`config.mk`:
```
export PLATFORM = ihp-sg13g2
export DESIGN_NAME = mem_wb_stage
export DESIGN_NICKNAME = d
export VERILOG_FILES = /design/src/rtl/mem_pkg.sv /design/src/rtl/mem_watchdog.sv /design/src/rtl/mem_wb_stage.sv
export SDC_FILE = /design/constraint.sdc
export NUM_CORES = 1
export LEC_CHECK = 0
export ABC_AREA = 1
export BUFFER_PORTS_ARGS = -buffer_cell sg13g2_buf_2
export CORE_ASPECT_RATIO = 1.1
export CORE_MARGIN = 35
export CORE_UTILIZATION = 41
export CTS_CLUSTER_SIZE = 6
export DETAILED_ROUTE_END_ITERATION = 16
export PLACE_DENSITY_LB_ADDON = 0.05
export SLEW_MARGIN = 20
export SYNTH_ARGS = -nofsm -noshare
export SYNTH_HDL_FRONTEND = slang
export SYNTH_SLANG_ARGS = --single-unit
export TNS_END_PERCENT = 10
```
`constraint.sdc`:
```
create_clock -name clk -period 1.8 [get_ports clk]
set_clock_uncertainty 0.05 [all_clocks]
set_input_delay 0.09 -clock clk [delete_from_list [all_inputs] [get_ports clk]]
set_output_delay 0.09 -clock clk [all_outputs]
set_load 0.01 [all_outputs]
```
`src/rtl/mem_pkg.sv`:
```
// Shared types and defaults for the MEM/WB stage and its access watchdog.
package mem_pkg;

  typedef enum logic {
    IDLE = 1'b0,
    BUSY = 1'b1
  } state_t;

  localparam int TIMEOUT_DEFAULT = 16;
  localparam int DW_DEFAULT      = 32;

  // Counter width able to hold 0..timeout-1; never narrower than one bit.
  function automatic int wd_width(input int timeout);
    return (timeout > 1) ? $clog2(timeout) : 1;
  endfunction

endpackage

```
`src/rtl/mem_watchdog.sv`:
```
// Saturating wait counter for an outstanding memory access.
// expired is combinational: high while run is high and the count sits at TIMEOUT-1.
module mem_watchdog
  import mem_pkg::*;
#(
  parameter int TIMEOUT = TIMEOUT_DEFAULT
) (
  input  logic clk,
  input  logic rst,
  input  logic clear,
  input  logic run,
  output logic expired
);

  localparam int            CW   = wd_width(TIMEOUT);
  localparam logic [CW-1:0] LAST = CW'(TIMEOUT - 1);

  logic [CW-1:0] cnt;

  // Holds at LAST rather than wrapping so a late expiry can never be missed.
  always_ff @(posedge clk or negedge rst) begin
    if (!rst) begin
      cnt <= '0;
    end else if (clear) begin
      cnt <= '0;
    end else if (run && (cnt != LAST)) begin
      cnt <= cnt + CW'(1);
    end
  end

  assign expired = run && (cnt == LAST);

endmodule

```
`src/rtl/mem_wb_stage.sv`:
```
// MEM/WB pipeline stage: 1-cycle pass-through for ALU ops, one blocking request per load/store.
// Holds EX/MEM via stall_M until mem_ack or watchdog expiry; a timed-out access retires with no register write.
module mem_wb_stage
  import mem_pkg::*;
#(
  parameter int TIMEOUT = TIMEOUT_DEFAULT,
  parameter int DW      = DW_DEFAULT
) (
  input  logic          clk,
  input  logic          rst,
  input  logic          valid_M,
  input  logic          pcload_M,
  input  logic          regw_M,
  input  logic          memw_M,
  input  logic          regmem_M,
  input  logic [3:0]    regScr_M,
  input  logic [DW-1:0] ALUrslt_M,
  input  logic [DW-1:0] address_M,
  output logic          stall_M,
  output logic          mem_req,
  output logic          mem_we,
  output logic [DW-1:0] mem_addr,
  output logic [DW-1:0] mem_wdata,
  input  logic          mem_ack,
  input  logic [DW-1:0] mem_rdata,
  output logic          valid_W,
  output logic          pcload_W,
  output logic          regw_W,
  output logic [3:0]    regScr_W,
  output logic [DW-1:0] result_W,
  output logic          bus_err
);

  state_t state;
  logic   mem_op;
  logic   expired;
  logic   wd_clear;
  logic   wd_run;

  assign mem_op   = valid_M & (memw_M | regmem_M);
  assign wd_clear = (state == IDLE) & mem_op;
  assign wd_run   = (state == BUSY) & ~mem_ack;

  // Stall also drops on expiry: the aborted instruction retires on that edge
  // and must leave EX/MEM, otherwise IDLE would reissue it.
  assign stall_M = (state == IDLE) ? mem_op : (~mem_ack & ~expired);

  mem_watchdog #(.TIMEOUT(TIMEOUT)) u_watchdog (
    .clk     (clk),
    .rst     (rst),
    .clear   (wd_clear),
    .run     (wd_run),
    .expired (expired)
  );

  always_ff @(posedge clk or negedge rst) begin
    if (!rst) begin
      state     <= IDLE;
      mem_req   <= 1'b0;
      mem_we    <= 1'b0;
      mem_addr  <= '0;
      mem_wdata <= '0;
      valid_W   <= 1'b0;
      pcload_W  <= 1'b0;
      regw_W    <= 1'b0;
      regScr_W  <= '0;
      result_W  <= '0;
      bus_err   <= 1'b0;
    end else begin
      case (state)
        IDLE: begin
          if (mem_op) begin
            mem_req   <= 1'b1;
            mem_we    <= memw_M;
            mem_addr  <= address_M;
            mem_wdata <= ALUrslt_M;
            valid_W   <= 1'b0;
            pcload_W  <= 1'b0;
            regw_W    <= 1'b0;
            state     <= BUSY;
          end else begin
            valid_W  <= valid_M;
            pcload_W <= valid_M & pcload_M;
            regw_W   <= valid_M & regw_M;
            regScr_W <= regScr_M;
            result_W <= ALUrslt_M;
          end
        end
        BUSY: begin
          if (mem_ack) begin
            // A store (including memw_M with regmem_M) never writes the register file.
            mem_req  <= 1'b0;
            valid_W  <= valid_M;
            pcload_W <= valid_M & pcload_M;
            regw_W   <= valid_M & regw_M & ~memw_M;
            regScr_W <= regScr_M;
            result_W <= memw_M ? ALUrslt_M : mem_rdata;
            state    <= IDLE;
          end else if (expired) begin
            mem_req  <= 1'b0;
            bus_err  <= 1'b1;
            valid_W  <= valid_M;
            pcload_W <= valid_M & pcload_M;
            regw_W   <= 1'b0;
            regScr_W <= regScr_M;
            result_W <= '0;
            state    <= IDLE;
          end else begin
            valid_W  <= 1'b0;
            pcload_W <= 1'b0;
            regw_W   <= 1'b0;
          end
        end
        default: state <= IDLE;
      endcase
    end
  end

endmodule

```
; Word-level counts from Yosys, hierarchy flattened
; Index checks and enable logic that the tools add are counted.
[word_totals]
register_bits = 111
inputBits = 108
output_inout_bits = 107
elab_cells = 68
[classes]
n_addsub = 1
n_eq_ne = 5
muxes = 31
bitwise_logic = 12
reduce_logical = 7
[op_table]
columns = operator, count
row1 = 2-to-1 mux 32 bit, 4
row2 = case mux 32 bit (2 select lines), 1
row3 = 2-to-1 mux 4 bit, 5
row4 = 2-to-1 mux 1 bit, 15
row5 = case mux 1 bit (2 select lines), 5
row6 = case mux 4 bit (2 select lines), 1
row7 = bitwise AND 1 bit, 7
row8 = AND reduction 2 bit, 3
row9 = "adder 4 x 1 -> 4 bit, second input constant", 1
row10 = "equality test 4 bit, second input constant", 1
row11 = "inequality test 2 bit, second input constant", 2
row12 = "inequality test 4 bit, second input constant", 1
row13 = inverter 1 bit, 4
row14 = "inequality test 3 x 2 -> 1 bit, second input constant", 1
row15 = AND reduction 3 bit, 1
row16 = logical AND 1 bit, 2
row17 = nonzero test 2 bit, 1
row18 = OR 1 bit, 1

; Depth between registers and ports, before layout
; Gate-level depths: netlist (run 1).
[logic_depth]
depth_word = 6
mapped_depth = 9
depth_no_buf = 7

; Cells and area by module
; A second synthesis (run 1) with hierarchy kept.
[unflattened]
hier_cells = 458
hier_area_um2 = 8847.0
[modules_own_cells]
columns = mod, n_inst, cells_each, area_per_inst_um2, seq_area_each_um2
row1 = mem_wb_stage, 1, 429, 8438.8, 5241.8
row2 = mem_watchdog, 1, 29, 408.2, 196.0

; Least setup slack after synthesis (run 1)
; No wires, ideal clock.
[synth_path]
kind = reg2reg
start = register state
end = register result_W[19]
setup_ps = 117
arrival_ps = 779
required_ps = 1633
setup_slack_ps = 854
stages_incl_launch_ff = 9
path_buffers = 2
synth_period_minus_slack_ps = 946
path_cell_list = dfrbpq_1 -> inv_4 -> nor2_2 -> o21ai_1 -> nand2_2 -> buf_8 -> buf_16 -> nand2_2 -> nand2_1
[synth_via]
elab_chain_cells = 4
elab_cells_between_ends = 7
cone_classes = eq/ne (2) / mux (1) / bitwise (2) / reduce/logical (2)
[synth_lines]
columns = element, line_no
row1 = "start, declared", mem_wb_stage.sv:34  ; state_t state;
row2 = "start signal, assigned", mem_wb_stage.sv:58  ; state <= IDLE;
row3 = "start signal, assigned", mem_wb_stage.sv:80  ; state <= BUSY;
row4 = "start signal, assigned", mem_wb_stage.sv:98  ; state <= IDLE;
row5 = bitwise AND 1 bit, mem_wb_stage.sv:42  ; assign wd_run = (state == BUSY) & ~mem_ack;
row6 = logical AND 1 bit, mem_watchdog.sv:31  ; assign expired = run && (cnt == LAST);
row7 = inequality test 3 x 2 -> 1 bit (no line), -
row8 = AND reduction 2 bit (no line), -
row9 = "end signal, assigned", mem_wb_stage.sv:86  ; result_W <= ALUrslt_M;
row10 = "end signal, assigned", mem_wb_stage.sv:97  ; result_W <= memw_M ? ALUrslt_M : mem_rdata;
row11 = "end, declared", mem_wb_stage.sv:30  ; output logic [DW-1:0] result_W,
; Parallel ways exist; a longest one is shown, timed or not.
; A chain may end at the register's enable or synchronous reset.

; Worst setup path after layout (run 1)
[layout_path]
start = input port memw_M
end = register pcload_W
[layout_via]
elab_chain_cells = 4
[layout_lines]
columns = element, line_no
row1 = "start, declared", mem_wb_stage.sv:14  ; input logic memw_M,
row2 = OR 1 bit, mem_wb_stage.sv:40  ; assign mem_op = valid_M & (memw_M | regmem_M);
row3 = bitwise AND 1 bit, mem_wb_stage.sv:40
row4 = 2-to-1 mux 1 bit, mem_wb_stage.sv:72  ; if (mem_op) begin
row5 = case mux 1 bit (2 select lines), mem_wb_stage.sv:70  ; case (state)
row6 = "end signal, assigned", mem_wb_stage.sv:83  ; pcload_W <= valid_M & pcload_M;
row7 = "end signal, assigned", mem_wb_stage.sv:94  ; pcload_W <= valid_M & pcload_M;
row8 = "end signal, assigned", mem_wb_stage.sv:103  ; pcload_W <= valid_M & pcload_M;
row9 = "end, declared", mem_wb_stage.sv:27  ; output logic pcload_W,
; No other way between the ends.

==> results.py, run 1 <==
metrics = {
    "outcome": {
        "outcome": "finished with violations",
        "violations": "fanout limit",
    },
    "global_route": {
        "global_route.usage.total_pct": 6.97,
        "grt.metal3_usage_pct": 11.8,
        "gr-total-overflow": 0,
        "pin_count_of_the_biggest_net_entering_global_routing": 17,
        "grt_first_pass_wirelength_um": 36300,
        "metal2_track_utilization_from_global_routing_pct": 16.5,
        "number_of_antenna_violations_at_the_first_check_in_global_routing": 0,
        "global_route.peak_usage_layer": "Metal2",
        "grt_util_metal4_pct": 0,
        "grt_pass1_vias": 4714,
    },
    "final_layout": {
        "flow.area_growth_from_synthesis_pct": 45.9,
        "number_of_antenna_diodes": 0,
        "ratio_of_cells_with_drive_above_1_in_the_final_layout_pct": 30.8,
        "mostFrequentLayoutCells": "sg13g2_buf_2 (214), sg13g2_nand2_1 (156), sg13g2_dfrbpq_1 (111)",
        "layout.filler_cells": 1079,
        "fin_nets": 937,
        "layout_commonest_cell": "sg13g2_buf_2",
        "final_cell_count_no_fill": 828,
    },
    "clock_tree": {
        "clk-insertion-delay-late_ps": 300,
        "cts_buffer_depth": 2,
        "cts-buffers-inserted": 17,
        "clock_sink_count": 111,
        "ctsResizeCount": 0,
        "root_buffer_cell": "sg13g2_buf_8",
        "clk_pin_slew_ps": 30,
        "cts_tree": "built",
        "clock_tree.htree_level_count": 4,
    },
    "critical_path": {
        "endpoint_kind": "flip-flop",
        "cp_max_fo": 8,
        "worst-setup-path-type": "primary input to flip-flop",
        "critical_path.startpoint_type": "primary input",
        "arrival_ps": 1810,
        "timing.critical_path.required_ps": 1930,
    },
    "die": {
        "die_width_um": 211,
        "top_level_ports": 215,
        "fp.dieH_um": 225,
        "rows": 40,
        "placeableCoreArea_um2": 21300,
        "n_tap_cell": 0,
        "floorplan.initialDensity_pct": 42.2,
        "dieArea_um2": 47500,
    },
    "placed_design": {
        "globalplace.congestion": 0.574,
        "placed_cells": 731,
        "dp_hpwl_um": 20800,
        "buffer_ports.inserted": 214,
    },
    "sta": {
        "max_slew_violations": 0,
        "timing_hold_violations_final": 0,
        "grt_setup_unrepaired": "no",
        "min_period_over_period_pct": 93.4,
        "report.final.setup_viol": 0,
        "worst_slew_margin_rel_pct": 88.5,
        "tightest_slew_ps": 289,
        "drv_fanout": 1,
        "final.setup.tns_ps": 0,
        "timing.fmax_mhz": 595,
        "min_period_ps": 1680,
    },
    "flow_run": {
        "maxCapViolations": 0,
    },
    "synthesis": {
        "syn_nets": 591,
        "yosys_most_used_dff": "sg13g2_dfrbpq_1",
        "synth.largest_area_cell": "sg13g2_dfrbpq_1",
        "netlist_top_cells_area": "sg13g2_dfrbpq_1 (61%), sg13g2_nand2_1 (13%), sg13g2_mux2_1 (11%), sg13g2_o21ai_1 (3.5%), sg13g2_inv_1 (2.4%)",
        "syn_avg_cell_area_um2": 18.6,
        "netlist_instances": 483,
        "synth_sequential_area_ratio_pct": 60.6,
        "netlist-cell-type-count": 23,
        "ys_ff_latch": 111,
        "synth_top_cell_area_share_pct": 60.6,
        "post_synth_instance_area_um2": 8970,
        "ys_warn_count": 1,
    },
    "power": {
        "switching_power_uw": 1540,
        "total_leakage_power_uw": 0.623,
        "clockPowerShare_pct": 26.6,
        "peakVddDrop_mv": 5.44,
        "comb_power_share_pct": 18.2,
        "seq_power_share_pct": 55.1,
        "fin_total_pwr_uw": 7590,
        "cellInternalPower_uw": 6040,
        "power.density_cell_area_nw_per_um2": 580,
        "power.switching_fraction_pct": 20.3,
    },
    "detailed_routing": {
        "detail_route.wl_per_cell_um": 30.9,
        "drt_first_pass_iters": 4,
        "antenna_violating_nets_post_route": 0,
        "routed_via_density": 5.12,
        "detail_route.iter0.violations": 163,
        "dr_total_vias": 4243,
        "detail_route.wirelength_um": 25600,
        "detail_route.drc_violations": 0,
    },
    "hold_path": {
        "min-delay-path-class": "primary input to flip-flop",
    },
}
[per-stage QoR]
step / setup WS, ps / util, % / instance area [um^2] / hold slack, ps
after floorplan: 854 / - / 8970 / 127
after global placement: 530 / 51.9 / 11000 / 193
after detailed placement: 452 / 51.9 / 11000 / 201
after CTS: 142 / 61.5 / 13100 / 1.65
after global routing: 11.0 / 61.6 / 13100 / 4.19
final: 118 / 61.6 / 13100 / 15.2
[path summary, 6_finish.rpt]
| path | from | endpoint | slack (ps) | cells past startpoint |
|---|---|---|---|---|
| max | memw_M | pcload_W | 120 | 10 |
| min | mem_rdata[2] | result_W[2] | 20 | 5 |
| max reg2reg | state | pcload_W | 190 | 7 |
| min reg2reg | result_W[28] | result_W[28] | 240 | 2 |
| max in group asynchronous | rst | mem_addr[26] | 1050 | 4 |
| min in group asynchronous | rst | mem_wdata[29] | 160 | 2 |
[registers in the layout, summed over array words and instances, names as in the netlist]
| register | flops |
|---|---|
| mem_addr | 32 |
| mem_wdata | 32 |
| result_W | 32 |
| regScr_W | 4 |
| u_watchdog.cnt | 4 |
| bus_err | 1 |
| mem_req | 1 |
| mem_we | 1 |
| pcload_W | 1 |
| regw_W | 1 |
| state | 1 |
| valid_W | 1 |
[worst max-delay path: stages]
cell	delay, ps
sg13g2_dlygate4sd3_1	370
sg13g2_buf_2	90
sg13g2_inv_1	60
sg13g2_nand2_1	60
sg13g2_nand2_1	120
sg13g2_buf_1	200
sg13g2_nand2_2	190
sg13g2_buf_1	150
sg13g2_nor3_1	90
sg13g2_dlygate4sd3_1	380
[timing repair]
item	4_1_cts	5_1_grt
setup buffers	0	0
endpoints found under the setup margin	0	0
hold buffers	78	1
endpoints found under the hold margin	78	1
[synthesized netlist by cell type, types with 2 or more instances]
cell	number
sg13g2_buf_4	3
sg13g2_o21ai_1	35
sg13g2_inv_1	39
sg13g2_nand3_1	3
sg13g2_nor2_1	6
sg13g2_nand2b_1	12
sg13g2_buf_2	12
sg13g2_nand2_1	156
sg13g2_a21oi_1	3
sg13g2_inv_4	2
sg13g2_mux2_1	52
sg13g2_nor2_2	3
sg13g2_nand2_2	18
sg13g2_nor3_1	3
sg13g2_dfrbpq_1	111
sg13g2_buf_8	2
sg13g2_buf_1	6
sg13g2_nor2b_1	12
[layout make-up]
| class | instances | area, um^2 | area share [%] |
|---|---|---|---|
| sequential | 111 | 5440 | 41.5 |
| clock buffer | 17 | 749 | 5.72 |
| timing repair buffer | 351 | 3650 | 27.9 |
| inverter | 42 | 241 | 1.84 |
| multi-input combinational | 306 | 3000 | 22.9 |
| clock inverter | 1 | 5.44 | 0.0416 |
[per-layer routing]
metal / vias to the layer above / wire, um / share of wire (%)
Metal1: 2296 / - / -
Metal4: 0 / 357 / 1.4
Metal2: 1901 / 13300 / 52
Metal3: 46 / 11900 / 47
Metal5: - / 0 / 0
[power groups by stage]
stage	combinational, uW	sequential, uW	clock [uW]
floorplan	506	4290	0
global placement	1300	4200	0
detailed placement	1320	4210	0
CTS	1420	4190	2060
global route	1530	4220	2140
finish	1380	4180	2020
[logic make-up (layout without fill, tap and decap cells)]
logic type	after synthesis	after routing	synth area share, %
and+or+nand+nor	213	213	18.7
AOI/OAI and AO/OA	40	40	4.11
DFF	111	111	60.6
xor gates and xnor gates	1	1	0.162
muxes	52	52	10.5
buffers and inverters	66	411	5.91
(Power assumes the default switching activity.)
==> inputs of run 2 (changes only) <==
Settings changed: ABC_AREA 1 to unset, CAP_MARGIN set to 0.
==> results.py, run 2 <==
metrics = {
    "clock_tree": {
        "clock_sink_count": 111,
        "cts_buffer_depth": 2,
        "root_buffer_cell": "sg13g2_buf_8",
        "clk_pin_slew_ps": 30,
        "clk-insertion-delay-late_ps": 300,
        "cts-buffers-inserted": 17,
        "clock_tree.htree_level_count": 4,
        "ctsResizeCount": 0,
        "cts_tree": "built",
    },
    "detailed_routing": {
        "metal3_length_um": 11900,
        "antenna_violating_nets_post_route": 0,
        "detail_route.iter0.violations": 200,
        "detail_route.drc_violations": 0,
        "routed_via_density": 5.42,
        "detail_route.wirelength_um": 24200,
        "detail_route.wl_per_cell_um": 35.6,
        "drt_first_pass_iters": 4,
        "metal2_routed_wirelength_after_detailed_routing_um": 12200,
        "dr_wl_metal4_um": 181,
        "dr_total_vias": 3684,
    },
    "hold_path": {
        "hold_path_startpoint": "mem_rdata[13]",
        "min-delay-path-class": "primary input to flip-flop",
        "min_path_cells": 3,
    },
    "die": {
        "n_tap_cell": 0,
        "fp.dieH_um": 221,
        "rows": 39,
        "floorplan.initialDensity_pct": 42.0,
        "die_width_um": 207,
        "top_level_ports": 215,
        "placeableCoreArea_um2": 20200,
        "dieArea_um2": 45800,
    },
    "placed_design": {
        "dp_hpwl_um": 19800,
        "post-place-ws_ps": 377,
        "globalplace.congestion": 0.594,
        "buffer_ports.inserted": 214,
    },
    "critical_path": {
        "worst_r2r_path_depth": 7,
        "timing.critical_path.required_ps": 1930,
        "critical_path.startpoint_type": "flip-flop",
        "path_cells": "nand4_1, a22oi_1, buf_1, buf_1, and2_1, and2_1, dlygate4sd3_1",
        "timing.critical_path.buf_inv": 3,
        "setup.worst_path.start": "u_watchdog.cnt[1]",
        "arrival_ps": 1760,
        "cp_max_fo": 7,
        "cpLargestDelayFamily": "buffers and inverters",
        "cp_slowest_cell": "sg13g2_dlygate4sd3_1",
        "worst-setup-path-type": "flip-flop to flip-flop",
        "cell_depth_of_the_worst_setup_path": 7,
        "worstReg2RegStart": "u_watchdog.cnt[1]",
        "critical_path.max_stage_delay_ps": 350,
        "endpoint_kind": "flip-flop",
    },
    "synthesis": {
        "netlist_instances": 331,
        "synth_most_common_cell": "sg13g2_dfrbpq_1",
        "netlist-cell-type-count": 25,
        "ys_warn_count": 1,
        "synth_sequential_area_ratio_pct": 63.9,
        "ys_ff_latch": 111,
        "yosys_most_used_dff": "sg13g2_dfrbpq_1",
        "syn_nets": 439,
        "synth_top_cells_by_count": "sg13g2_dfrbpq_1 (111), sg13g2_mux2_1 (89), sg13g2_nor2b_1 (22)",
        "netlist_top_cells_area": "sg13g2_dfrbpq_1 (64%), sg13g2_mux2_1 (19%), sg13g2_a21o_1 (3.1%), sg13g2_nor2b_1 (2.3%), sg13g2_buf_8 (1.7%)",
        "synth_top_cell_area_share_pct": 63.9,
        "syn_avg_cell_area_um2": 25.7,
        "post_synth_instance_area_um2": 8510,
        "synth.largest_area_cell": "sg13g2_dfrbpq_1",
    },
    "sta": {
        "report.final.setup_viol": 0,
        "worst_slew_margin_rel_pct": 84.8,
        "min_period_over_period_pct": 90.8,
        "timing_hold_violations_final": 0,
        "fin_worst_hold_slack_ps": 8.88,
        "drv_fanout": 1,
        "post-route-worst-setup-slack_ps": 165,
        "tightest_slew_ps": 382,
        "max_slew_violations": 0,
        "timing.fmax_mhz": 612,
        "final.setup.tns_ps": 0,
        "min_period_ps": 1630,
        "grt_setup_unrepaired": "no",
    },
    "power": {
        "clockPowerShare_pct": 26.4,
        "seq_power_share_pct": 55.0,
        "power.switching_fraction_pct": 19.4,
        "comb_power_share_pct": 18.6,
        "total_leakage_power_uw": 0.595,
        "peakVddDrop_mv": 6.80,
        "power.density_cell_area_nw_per_um2": 599,
        "cellInternalPower_uw": 6120,
        "switching_power_uw": 1470,
    },
    "outcome": {
        "outcome": "finished with violations",
        "violations": "fanout limit",
    },
    "global_route": {
        "global_route.usage.total_pct": 6.90,
        "number_of_antenna_violations_at_the_first_check_in_global_routing": 0,
        "grt_first_pass_wirelength_um": 33600,
        "grt_pass1_vias": 4186,
        "gr-total-overflow": 0,
        "pin_count_of_the_biggest_net_entering_global_routing": 17,
    },
    "final_layout": {
        "ratio_of_cells_with_drive_above_1_in_the_final_layout_pct": 36.2,
        "layout_commonest_cell": "sg13g2_buf_2",
        "fin_nets": 789,
        "flow.area_growth_from_synthesis_pct": 48.8,
        "registers_with_the_most_flip_flops": "mem_addr: 32 flops, mem_wdata: 32 flops, result_W: 32 flops",
        "mostFrequentLayoutCells": "sg13g2_buf_2 (219), sg13g2_dfrbpq_1 (111), sg13g2_mux2_1 (89)",
        "number_of_antenna_diodes": 0,
    },
    "flow_run": {
        "maxCapViolations": 0,
    },
}
==> run 2: cell types whose count changed in the layout (fill, tap and decap cells not counted), moves of 13 or more <==
| cell | before | now |
|---|---|---|
| sg13g2_nand2_1 | 156 | 5 |
| sg13g2_inv_1 | 40 | 7 |
| sg13g2_o21ai_1 | 35 | 2 |
| sg13g2_buf_1 | 58 | 45 |
| sg13g2_mux2_1 | 52 | 89 |
| sg13g2_a21o_1 | 1 | 21 |
| sg13g2_nand2_2 | 18 | 0 |
==> run 2: metrics by stage <==
stage	cell area (um^2)	utilization, %	cells	total power [uW]
after floorplan	8510	-	331	4820
after global placement	10500	51.7	573	5500
after detailed placement	10500	51.7	573	5520
after CTS	12600	62.5	678	7660
after global routing	12700	62.6	680	7870
final	12700	62.6	680	7590
==> run 2: logic make-up (layout without fill, tap and decap cells) <==
kind of cell           after synthesis  after routing  synth area share [%]
AOI/OAI and AO/OA                   50             50                  7.14
buffers and inverters               26            375                  4.33
DFF                                111            111                  63.9
muxes                               89             89                  19.0
and+or+nand+nor                     55             55                  5.65
==> run 2: cell type report <==
cell class | count | area (um^2)
fillers | 954 | 7580
flip-flops and latches | 111 | 5440
repair buffers | 351 | 3730
multi-input cells | 194 | 2700
clock buffers | 17 | 749
inverters | 6 | 32.7
clock inverters | 1 | 5.44
==> run 2: tightest hold or removal path, stage by stage <==
cell            delay [ps]
sg13g2_buf_2            60
sg13g2_a22oi_1         100
sg13g2_a21oi_2          70
==> run 2: repair_timing <==
action / CTS / global route
hold buffers: 87 / 0
hold endpoints to repair: 87 / 0
endpoints found under the setup margin: 0 / 1
setup buffers: 0 / 2
==> run 2: power by group through the flow <==
stage	clock network, uW	logic, uW	registers, uW
5_1_grt	2120	1530	4220
4_1_cts	2040	1440	4180
6_report	2010	1410	4180
3_3_place_gp	0	1310	4190
3_5_place_dp	0	1320	4200
2_1_floorplan	0	544	4280
==> run 2: layer usage <==
layer | GRT usage, % | share of wire, % | vias to the layer above
Metal5 | 0 | 0 | -
Metal4 | 0 | 0.75 | 0
Metal3 | 12.0 | 49 | 22
Metal2 | 16.0 | 50 | 1708
Metal1 | - | - | 1954
==> run 2: worst paths after layout <==
check                                    end  slack [ps]
worst min-delay path            result_W[13]           9
worst max-delay path                pcload_W         170
max in group asynchronous        regScr_W[1]         790
worst min register to register       bus_err         230
min in group asynchronous       result_W[22]         340
worst max register to register      pcload_W         170
